## config.mk

```make
export PLATFORM = asap7
export DESIGN_NAME = bcd_countdown_timer
export DESIGN_NICKNAME = d
export VERILOG_FILES = /design/src/rtl/bcd_countdown_timer_pkg.sv /design/src/rtl/bcd_countdown_timer_digit.sv /design/src/rtl/bcd_countdown_timer.sv
export SDC_FILE = /design/constraint.sdc
export NUM_CORES = 1
export LEC_CHECK = 0
export BUFFER_PORTS_ARGS = -buffer_cell BUFx2_ASAP7_75t_R
export CORE_ASPECT_RATIO = 1.2
export CORE_UTILIZATION = 42
export CORNER = BC
export DETAILED_ROUTE_END_ITERATION = 12
export PLACE_DENSITY = 0.68
export SLEW_MARGIN = 15
export SYNTH_ARGS = -nofsm -noshare
export SYNTH_HDL_FRONTEND = slang
export SYNTH_HIERARCHICAL = 1
export SYNTH_MINIMUM_KEEP_SIZE = 0
export SYNTH_SLANG_ARGS = --single-unit
```

## constraint.sdc

```tcl
# times in ps, capacitances in fF
create_clock -name in_clk -period 270 [get_ports in_clk]
set_input_delay 27 -clock in_clk [delete_from_list [all_inputs] [get_ports in_clk]]
set_output_delay 27 -clock in_clk [all_outputs]
set_load 3 [all_outputs]
```

## src/rtl/bcd_countdown_timer_pkg.sv

```systemverilog
// rtl/bcd_countdown_timer_pkg.sv - shared types and constants for the BCD countdown timer
package bcd_countdown_timer_pkg;

    typedef enum logic [1:0] {
        IDLE  = 2'd0,
        RUN   = 2'd1,
        PAUSE = 2'd2,
        DONE  = 2'd3
    } state_t;

    localparam logic [3:0] BCD_MAX  = 4'd9;
    localparam logic [3:0] BCD_ZERO = 4'd0;

    function automatic logic [3:0] clamp_bcd(input logic [3:0] nibble);
        return (nibble > BCD_MAX) ? BCD_MAX : nibble;
    endfunction

endpackage

```

## src/rtl/bcd_countdown_timer_digit.sv

```systemverilog
// rtl/bcd_countdown_timer_digit.sv - one BCD down-counting digit with borrow chain
module bcd_down_digit
    import bcd_countdown_timer_pkg::*;
(
    input  logic       in_clk,
    input  logic       in_reset_n,
    input  logic       borrow_in,
    input  logic       load,
    input  logic [3:0] load_value,
    output logic [3:0] digit,
    output logic       is_zero,
    output logic       borrow_out
);

    assign is_zero    = (digit == BCD_ZERO);
    assign borrow_out = borrow_in & is_zero;

    always_ff @(posedge in_clk or negedge in_reset_n) begin
        if (!in_reset_n) begin
            digit <= BCD_ZERO;
        end else if (load) begin
            digit <= load_value;
        end else if (borrow_in) begin
            digit <= is_zero ? BCD_MAX : digit - 4'd1;
        end
    end

endmodule

```

## src/rtl/bcd_countdown_timer.sv

```systemverilog
// rtl/bcd_countdown_timer.sv - multi-digit BCD countdown timer with load/start/stop and expiry pulse
module bcd_countdown_timer
    import bcd_countdown_timer_pkg::*;
#(
    parameter int DIGITS      = 4,
    parameter bit AUTO_RELOAD = 1'b0
) (
    input  logic                in_clk,
    input  logic                in_reset_n,
    input  logic                in_tick,
    input  logic                in_load,
    input  logic [4*DIGITS-1:0] in_load_value,
    input  logic                in_start,
    input  logic                in_stop,
    output logic [4*DIGITS-1:0] out_count,
    output logic                out_running,
    output logic                out_expired,
    output logic                out_zero
);

    localparam int CW = 4 * DIGITS;

    state_t          state_q, state_d;
    logic [CW-1:0]   reload_q;
    logic [CW-1:0]   load_clamped;
    logic [CW-1:0]   digit_load_value;
    logic [DIGITS:0] borrow;
    logic [DIGITS-1:0] digit_zero;
    logic            dec_en;
    logic            will_expire;
    logic            reload_now;
    logic            digit_load;
    logic            expired_q;
    logic            unused_borrow;

    // Load, stop and a zero count all suppress the decrement for this cycle
    assign dec_en      = (state_q == RUN) & in_tick & ~in_load & ~in_stop & ~out_zero;
    assign will_expire = dec_en & (out_count == CW'(1));
    assign reload_now  = will_expire & AUTO_RELOAD & (reload_q != '0);
    assign digit_load  = in_load | reload_now;
    assign digit_load_value = in_load ? load_clamped : reload_q;

    assign borrow[0]     = dec_en;
    assign unused_borrow = borrow[DIGITS];

    for (genvar i = 0; i < DIGITS; i++) begin : g_digit
        assign load_clamped[4*i +: 4] = clamp_bcd(in_load_value[4*i +: 4]);

        bcd_down_digit u_digit (
            .in_clk     (in_clk),
            .in_reset_n (in_reset_n),
            .borrow_in  (borrow[i]),
            .load       (digit_load),
            .load_value (digit_load_value[4*i +: 4]),
            .digit      (out_count[4*i +: 4]),
            .is_zero    (digit_zero[i]),
            .borrow_out (borrow[i+1])
        );
    end

    assign out_zero    = &digit_zero;
    assign out_running = (state_q == RUN);
    assign out_expired = expired_q;

    always_comb begin
        state_d = state_q;
        if (in_load) begin
            state_d = PAUSE;
        end else begin
            case (state_q)
                PAUSE: if (in_start && !out_zero) state_d = RUN;
                RUN: begin
                    if (in_stop) begin
                        state_d = PAUSE;
                    end else if (will_expire && !reload_now) begin
                        state_d = DONE;
                    end
                end
                default: state_d = state_q;
            endcase
        end
    end

    always_ff @(posedge in_clk or negedge in_reset_n) begin
        if (!in_reset_n) begin
            state_q   <= IDLE;
            reload_q  <= '0;
            expired_q <= 1'b0;
        end else begin
            state_q   <= state_d;
            expired_q <= will_expire;
            if (in_load) begin
                reload_q <= load_clamped;
            end
        end
    end

endmodule

```

==> impl_metrics.yaml, run 1 <==
run_status:
  status: "completed"
clocking:
  cts_sinks: 35
  cts.reportedPaths.clkPinSlew_ps: 23
  cts_repair_resize_count: 0
  cts_tree: "built"
  numCtsBuffers: 5
  htree_levels: 2
  clock_tree.buffer_depth: 2
  insertion_delay_ps: 38
  clockRootBuffer: "BUFx2"
setup_path:
  crit_path_top_delay_cell: "DFFASRHQNx1"
  worstPathMaxFanout: 5
  crit_path_start_kind: "flop"
  cp_slowest_stage_delay_ps: 48
  ff2ff_setup_slack_ps: 8
  critical_path_buf_inv_count: 1
  worstRegToRegCells: 10
  path_class: "reg2reg"
  endpoint_kind: "flop"
  worst_ep_arrival_time_ps: 287
  reg2reg_to: "g_digit[3].u_digit/digit[3]$_DFFE_PN0P_"
  r2r-start: "g_digit[1].u_digit/digit[3]$_DFFE_PN0P_"
  crit_chain: "AND4x2 > AND4x1 > OR5x2 > INVx3 > AND2x4 > AND2x4 > AND2x4 > AND4x2 > OR3x1 > OA211x2"
  cpMostUsedCell: "AND2x4"
  cp_data_required_time_ps: 295
  timing.critical_path.max_delay_family: "simple AND/OR/NAND/NOR gates"
finish:
  drive_gt1_frac: 0.392
  fin_cells: 352
  syn2layout_area_growth_pct: 28.8
  mostFrequentLayoutCell: "BUFx2"
  ff_latch_area_um2: 13.3
  diodes: 0
  nFillCells: 392
  utilization: 0.560
  layout_common_cells: "51 x BUFx2, 43 x INVx1, 35 x DFFASRHQNx1, 35 x TIEHIx1, 15 x BUFx3"
  multi_input_area_um2: 11.9
  fin_area_um2: 35.8
  finish.net_count: 309
route:
  route.detailed.vias_per_inst: 6.00
  first_pass_iters: 4
  drc_violations_left: 0
  drt_iter0_drc: 42
  routedWlPerCell_um: 1.48
  routed-via-count: 2111
  detail-route-antenna-nets: 0
  route.final.wire_length_um: 521
yosys:
  post_synthesis_instance_area_um2: 27.8
  count_of_mapped_cells_out_of_synthesis: 198
  synth_area_per_cell_um2: 0.140
  yosys_warnings: 36
job:
  maxcap_viol_count: 0
floorplan:
  core_box_area_um2: 63.9
  floorplan.die.width_um: 9.43
  die_area_um2: 103
  boundaryPins: 41
  start_util: 0.435
  dieHeight_um: 10.9
  rows: 32
power_and_ir_drop:
  total_leakage_power_nw: 16.5
  switching_share: 0.325
  p_per_area_nw_per_um2: 12200
  power.combinational.fraction: 0.295
  power.share.sequential: 0.426
  power_report.internal_total_mw: 0.294
  clock_power_share: 0.279
  worst_ir_drop_vdd_uv: 2260
  power.net_switching_mw: 0.142
timing:
  setup_repair_after_global_routing_missed_its_margin: "false"
  clock.fmax_mhz: 3820
  tightest_slew_ps: 114
  maxSlewViolCount: 0
  worst_case_setup_margin_in_the_final_layout_ps: 8.38
  timing.final.hold_violations: 0
  finalWorstPathRequiredPeriod_ps: 262
  max-slew-margin-rel: 0.644
  post-route-period-util: 0.969
  worst_clock_skew_ps: 3.36
  finalHoldWorstSlack_ps: 2.80
  timing.final.setup_violations: 0
place:
  numPortBuffers: 40
  dp_slack_ps: 9.83
  gp_congestion: 0.584
  place_area_um2: 34.7
  dp.final_hpwl_um: 405
  place.detailed.instances: 339
global_route:
  grt_pass1_vias: 1959
  grt_use_total: 0.0661
  pin_count_of_the_biggest_net_entering_global_routing: 39
  grt_first_pass_wirelength_um: 872
  grt.overflow.total: 0
hold_path:
  worstHoldPathCells: 2
  hold_path_startpoint: "in_load_value[6]"
  timing.hold.worst_endpoint: "reload_q[6]$_DFF_PN0_"
  timing.hold.worst.class: "in2reg"
-- routing by layer --
metal | wire length [um] | GRT usage | part of all wire | up-vias
M7 | 0 | 0 | 0 | -
M6 | 0 | 0 | 0 | 0
M5 | 27 | 0.0349 | 0.052 | 0
M4 | 42 | 0.0201 | 0.081 | 30
M3 | 263 | 0.131 | 0.50 | 126
M2 | 187 | 0.138 | 0.36 | 1145
M1 | - | - | - | 810
-- through the flow --
| stage | power, mW | setup TNS, ps |
|---|---|---|
| floorplan | 0.276 | -23.7 |
| global placement | 0.317 | 0 |
| detailed placement | 0.317 | 0 |
| CTS | 0.437 | 0 |
| global route | 0.452 | 0 |
| finish | 0.436 | 0 |
-- registers in the layout, indices dropped and copies added (netlist names) --
name,flops
g_digit.u_digit/digit,16
out_expired,1
reload_q,16
state_q,2
-- how the worst max path moves through the flow --
stage	to	slack (ps)	startpoint	cells after the start
2_1_floorplan	g_digit[3].u_digit/digit[3]$_DFFE_PN0P_	-11	g_digit[2].u_digit/digit[0]$_DFFE_PN0P_	11
3_3_place_gp	g_digit[3].u_digit/digit[3]$_DFFE_PN0P_	12	g_digit[0].u_digit/digit[3]$_DFFE_PN0P_	10
3_5_place_dp	g_digit[3].u_digit/digit[3]$_DFFE_PN0P_	10	g_digit[0].u_digit/digit[3]$_DFFE_PN0P_	10
4_1_cts	g_digit[3].u_digit/digit[3]$_DFFE_PN0P_	7	g_digit[1].u_digit/digit[3]$_DFFE_PN0P_	10
5_1_grt	g_digit[3].u_digit/digit[3]$_DFFE_PN0P_	2	g_digit[1].u_digit/digit[3]$_DFFE_PN0P_	10
6_report	g_digit[3].u_digit/digit[3]$_DFFE_PN0P_	8	g_digit[1].u_digit/digit[3]$_DFFE_PN0P_	10
-- timing repair --
item | in CTS | in global routing
hold buffers | 1 | 3
setup buffers | 0 | 1
setup endpoints to repair | 0 | 2
endpoints found under the hold margin | 1 | 3
-- power groups by stage --
stage | registers, mW | clock network, mW | logic (mW)
after global routing | 0.187 | 0.130 | 0.134
after global placement | 0.190 | 0 | 0.126
after detailed placement | 0.190 | 0 | 0.127
final | 0.186 | 0.122 | 0.128
after CTS | 0.186 | 0.124 | 0.128
after floorplan | 0.196 | 0 | 0.0792
-- final cells by class --
class,count,area share
clock buffers,8,0.0208
inverters,45,0.0562
multi-input cells,106,0.331
flip-flops and latches,35,0.371
well taps,64,0.0521
tie cells,35,0.0428
repair buffers,59,0.126
No activity file was read; power rests on OpenSTA's default activity.
==> run 2: changes to the inputs <==
--- a/config.mk
+++ b/config.mk
@@ -5,12 +5,12 @@
 export SDC_FILE = /design/constraint.sdc
 export NUM_CORES = 1
 export LEC_CHECK = 0
-export BUFFER_PORTS_ARGS = -buffer_cell BUFx2_ASAP7_75t_R
 export CORE_ASPECT_RATIO = 1.2
 export CORE_UTILIZATION = 42
 export CORNER = BC
 export DETAILED_ROUTE_END_ITERATION = 12
-export PLACE_DENSITY = 0.68
+export DONT_BUFFER_PORTS = 1
+export PLACE_DENSITY = 0.62
 export SLEW_MARGIN = 15
 export SYNTH_ARGS = -nofsm -noshare
 export SYNTH_HDL_FRONTEND = slang
==> run 2 against run 1 <==
  * Design area is 4.6% lower
  * Total power is 1.8% lower
  * Count of clock-buffer cells in the layout stayed put
  * Utilization is 2.6 points lower
  * Wire length is 5.2% higher
  * Critical endpoint unchanged
  * Clock power is 5% higher
  * Critical path depth stayed put
  * Sequential power hardly changed
  * Via count is 6.2% lower
  * Maximum frequency is 0.39% lower
  * Critical path type unchanged
  * Largest power group unchanged
  * Register-to-register slack hardly changed
  * First-iteration DRC count is 43% lower
==> impl_metrics.yaml, run 2 (synthesis gave the netlist of run 1 again) <==
place:
  numPortBuffers: 0
  place_area_um2: 31.7
  gp_congestion: 0.566
  dp.final_hpwl_um: 398
route:
  first_pass_iters: 3
  drt_iter0_drc: 24
  routed-via-count: 1981
  route.detailed.vias_per_inst: 6.02
  drc_violations_left: 0
  routedWlPerCell_um: 1.67
  detail-route-antenna-nets: 0
  route.final.wire_length_um: 548
clocking:
  htree_levels: 2
  clock_tree.buffer_depth: 2
  numCtsBuffers: 5
  clockRootBuffer: "BUFx2"
  cts.reportedPaths.clkPinSlew_ps: 23
  cts_tree: "built"
  cts_sinks: 35
  insertion_delay_ps: 38
  cts_repair_resize_count: 0
run_status:
  status: "completed"
hold_path:
  timing.hold.worst.class: "in2reg"
  worstHoldPathCells: 3
setup_path:
  crit_path_start_kind: "flop"
  crit_path_top_delay_cell: "DFFASRHQNx1"
  crit_chain: "AND4x2 > AND4x1 > OR5x2 > INVx3 > AND2x4 > AND2x4 > AND2x4 > AND4x2 > OR3x1 > OA211x2"
  cp_slowest_stage_delay_ps: 48
  ff2ff_setup_slack_ps: 7
  worst_ep_arrival_time_ps: 288
  worstPathMaxFanout: 5
  cpMostUsedCell: "AND2x4"
  worstRegToRegCells: 10
  path_class: "reg2reg"
  endpoint_kind: "flop"
  cp_data_required_time_ps: 296
timing:
  timing.final.hold_violations: 0
  setup_repair_after_global_routing_missed_its_margin: "false"
  timing.final.setup_violations: 0
  tightest_slew_ps: 112
  clock.fmax_mhz: 3810
  maxSlewViolCount: 0
  max-slew-margin-rel: 0.651
  finalHoldWorstSlack_ps: 2.47
  worst_clock_skew_ps: 3.05
  post-route-period-util: 0.973
  finalWorstPathRequiredPeriod_ps: 263
finish:
  finish.net_count: 286
  drive_gt1_frac: 0.340
  mostFrequentLayoutCell: "INVx1"
  fin_area_um2: 34.1
  largest_registers_ranked_by_flip_flop_count: "g_digit.u_digit/digit (16), reload_q (16), state_q (2)"
  layout_common_cells: "43 x INVx1, 35 x DFFASRHQNx1, 35 x TIEHIx1, 29 x BUFx2"
  diodes: 0
  syn2layout_area_growth_pct: 22.8
  nFillCells: 374
floorplan:
  rows: 32
  start_util: 0.435
  die_area_um2: 103
  boundaryPins: 41
  core_box_area_um2: 63.9
  dieHeight_um: 10.9
  floorplan.die.width_um: 9.43
power_and_ir_drop:
  total_leakage_power_nw: 15.4
  p_per_area_nw_per_um2: 12500
  worst_ir_drop_vdd_uv: 2550
global_route:
  grt_use_total: 0.0683
  pin_count_of_the_biggest_net_entering_global_routing: 36
  grt_first_pass_wirelength_um: 890
  grt_pass1_vias: 1969
  grt.overflow.total: 0
job:
  maxcap_viol_count: 0
-- run 2: changes by cell type in the layout (fill, tap and decap cells not counted), sizes merged --
cell,change
BUF,-23
-- run 2: final cells by class --
| cell class | count | area (um2) | share of cell area |
|---|---|---|---|
| multi-input combinational | 106 | 11.9 | 0.347 |
| tap | 64 | 1.87 | 0.0547 |
| tie | 35 | 1.53 | 0.0449 |
| sequential | 35 | 13.3 | 0.389 |
| timing repair buffer | 36 | 2.81 | 0.0824 |
| clock buffer | 8 | 0.787 | 0.0231 |
| inverter | 45 | 2.01 | 0.0589 |
-- run 2: report_power, final --
part	leakage, nW	switching, mW	internal (mW)
logic	10.7	0.0635	0.0506
clock network	0.565	0.0652	0.0628
registers	4.07	0.0102	0.175
total	15.4	0.139	0.289
-- run 2: worst paths after layout --
path                                                              start                                       to
worst max-delay path            g_digit[1].u_digit/digit[3]$_DFFE_PN0P_  g_digit[3].u_digit/digit[3]$_DFFE_PN0P_
worst min-delay path                                   in_load_value[7]                    reload_q[7]$_DFF_PN0_
worst max register to register  g_digit[1].u_digit/digit[3]$_DFFE_PN0P_  g_digit[3].u_digit/digit[3]$_DFFE_PN0P_
worst min register to register                    reload_q[7]$_DFF_PN0_                    reload_q[7]$_DFF_PN0_
max in group asynchronous                                    in_reset_n                   reload_q[11]$_DFF_PN0_
min in group asynchronous                                    in_reset_n                   state_q[0]$_DFFE_PN0P_
-- run 2: per-stage QoR --
step | cells | power [mW] | worst slack, ps | utilization | TNS (ps)
after detailed placement | 298 | 0.290 | 11.2 | 0.495 | 0
final | 329 | 0.428 | 7.36 | 0.534 | 0
after global routing | 329 | 0.441 | 0.542 | 0.534 | 0
after CTS | 328 | 0.429 | 7.77 | 0.533 | 0
after global placement | 298 | 0.290 | 12.2 | 0.495 | 0
after floorplan | 228 | 0.276 | -11.0 | - | -23.7
-- run 2: per-layer routing --
metal / share of wire / wire, um / vias up / global-route usage
M7: 0 / 0 / - / 0
M6: 0 / 0 / 0 / 0
M5: 0.036 / 20 / 0 / 0.0243
M4: 0.11 / 61 / 26 / 0.0334
M3: 0.51 / 279 / 121 / 0.144
M2: 0.34 / 186 / 1070 / 0.130
M1: - / - / 764 / -
-- run 2: what timing repair did --
action / CTS / global route
setup buffers: 0 / 0
hold endpoints to repair: 61 / 1
hold buffers: 22 / 1
endpoints found under the setup margin: 0 / 0
-- run 2: worst max-delay path, delay by kind of cell, from the launching register on --
family	cells	cell delay, ps
flops	1	48
simple gates	8	169
compound gates	1	19
buf+inv	1	13
==> run 3: changes to the inputs <==
==> constraint.sdc (replaced) <==
# times in ps, capacitances in fF
create_clock -name in_clk -period 270 [get_ports in_clk]
set_input_delay 13.5 -clock in_clk [delete_from_list [all_inputs] [get_ports in_clk]]
set_output_delay 13.5 -clock in_clk [all_outputs]
set_load 3 [all_outputs]
==> run 3 against run 2 <==
  * Clock skew grew 0.066 ps
  * Clock power about the same
  * Combinational power up 9.6%
  * Count of clock-buffer cells in the layout stayed put
  * Utilization increased by 2.7 points
  * Register-to-register slack hardly changed
  * Highest routed layer unchanged
  * Setup slack got worse by 0.42 ps
  * Via count is 3.8% higher
  * Total power up 2.3%
  * Hold slack lost 0.24 ps
==> impl_metrics.yaml, run 3 (synthesis gave the netlist of run 1 again) <==
run_status:
  status: "completed"
setup_path:
  worstPathMaxFanout: 5
  endpoint_kind: "flop"
  cp_data_required_time_ps: 295
  crit_path_start_kind: "flop"
  worstRegToRegCells: 10
  worst_ep_arrival_time_ps: 289
  path_class: "reg2reg"
route:
  detail-route-antenna-nets: 0
  drc_violations_left: 0
  route.detailed.vias_per_inst: 5.82
  drt_iter0_drc: 43
  first_pass_iters: 3
  route.final.wire_length_um: 559
  routedWlPerCell_um: 1.58
  routed-via-count: 2056
global_route:
  grt_pass1_vias: 2045
  grt.overflow.total: 0
  grt_first_pass_wirelength_um: 911
  pin_count_of_the_biggest_net_entering_global_routing: 36
  grt_use_total: 0.0698
finish:
  mostFrequentLayoutCell: "BUFx2"
  layout_common_cells: "53 x BUFx2, 43 x INVx1, 35 x DFFASRHQNx1, 35 x TIEHIx1"
  largest_registers_ranked_by_flip_flop_count: "g_digit.u_digit/digit (16), reload_q (16), state_q (2)"
  nFillCells: 371
  utilization: 0.561
  diodes: 0
  syn2layout_area_growth_pct: 29.1
  finish.net_count: 310
  fin_cells: 353
  drive_gt1_frac: 0.394
clocking:
  cts_tree: "built"
  insertion_delay_ps: 38
  numCtsBuffers: 5
  clockRootBuffer: "BUFx2"
  cts.reportedPaths.clkPinSlew_ps: 23
  clock_tree.buffer_depth: 2
  htree_levels: 2
  cts_sinks: 35
  cts_repair_resize_count: 0
timing:
  clock.fmax_mhz: 3800
  setup_repair_after_global_routing_missed_its_margin: "false"
  maxSlewViolCount: 0
  worst_case_setup_margin_in_the_final_layout_ps: 6.93
  post-route-period-util: 0.974
  timing.final.setup_violations: 0
  finalWorstPathRequiredPeriod_ps: 263
  max-slew-margin-rel: 0.650
  timing.final.hold_violations: 0
  worst_clock_skew_ps: 3.11
  setup_tns_ps: 0
  tightest_slew_ps: 112
place:
  numPortBuffers: 0
  place.detailed.instances: 298
  dp.final_hpwl_um: 398
  dp_slack_ps: 11.2
  gp_congestion: 0.566
job:
  maxcap_viol_count: 0
power_and_ir_drop:
  switching_share: 0.324
  power.combinational.fraction: 0.285
  total_leakage_power_nw: 16.5
  worst_ir_drop_vdd_uv: 2640
  power.net_switching_mw: 0.142
  post-layout-total-power_mw: 0.437
  clock_power_share: 0.291
  power_report.internal_total_mw: 0.295
  p_per_area_nw_per_um2: 12200
  power.share.sequential: 0.424
floorplan:
  start_util: 0.435
  boundaryPins: 41
  core_box_area_um2: 63.9
  floorplan.die.width_um: 9.43
  rows: 32
  die_area_um2: 103
  dieHeight_um: 10.9
hold_path:
  worstHoldPathCells: 3
  timing.hold.worst.class: "in2reg"
## run 3: cell types whose count changed in the layout (fill, tap and decap cells not counted), sizes merged
cell	delta
BUF	+24
## run 3: worst paths after layout
path	from	endpoint	slack, ps
worst max-delay path	g_digit[1].u_digit/digit[3]$_DFFE_PN0P_	g_digit[3].u_digit/digit[3]$_DFFE_PN0P_	7
worst min-delay path	in_load_value[7]	reload_q[4]$_DFF_PN0_	2
worst max register to register	g_digit[1].u_digit/digit[3]$_DFFE_PN0P_	g_digit[3].u_digit/digit[3]$_DFFE_PN0P_	7
worst min register to register	reload_q[3]$_DFF_PN0_	reload_q[3]$_DFF_PN0_	37
max in group asynchronous	in_reset_n	reload_q[10]$_DFF_PN0_	242
min in group asynchronous	in_reset_n	state_q[0]$_DFFE_PN0P_	4
## run 3: area by class of cell
class / count / area [um2] / share of cell area
well taps: 64 / 1.87 / 0.0520
repair buffers: 60 / 4.56 / 0.127
flip-flops and latches: 35 / 13.3 / 0.370
tie cells: 35 / 1.53 / 0.0427
multi-input cells: 106 / 11.9 / 0.330
clock buffers: 8 / 0.787 / 0.0219
inverters: 45 / 2.01 / 0.0561
## run 3: routing by layer
layer  wire (um)  share of wire  GRT usage  up-vias
M1             -              -          -      812
M2           190           0.34      0.134     1103
M3           285           0.51      0.149      116
M4            58           0.10     0.0294       25
M5            25          0.045     0.0264        0
M6             0              0          0        0
M7             0              0          0        -
## run 3: stage by stage
| stage | hold WS, ps | cell area, um2 |
|---|---|---|
| 6_report | 2.24 | 35.9 |
| 5_1_grt | 0.563 | 35.9 |
| 4_1_cts | 0.336 | 35.7 |
| 3_5_place_dp | -2.65 | 31.7 |
| 3_3_place_gp | -2.50 | 31.7 |
| 2_1_floorplan | -3.40 | 29.3 |
## run 3: repair_timing
item,in CTS,in global routing
endpoints found under the hold margin,70,2
hold buffers,45,2
setup buffers,0,0
## run 3: worst max-delay path, cell delays in order (launching register included)
cell and delay [ps]:
DFFASRHQNx1 48, AND4x2 21, AND4x1 14, OR5x2 43, INVx3 13, AND2x4 18
AND2x4 17, AND2x4 16, AND4x2 26, OR3x1 12, OA211x2 19
## run 3: power groups by stage
stage	combinational, mW	sequential [mW]	clock, mW
floorplan	0.0792	0.196	0
global placement	0.0996	0.190	0
detailed placement	0.100	0.190	0
CTS	0.124	0.186	0.129
global route	0.131	0.187	0.134
finish	0.125	0.185	0.127
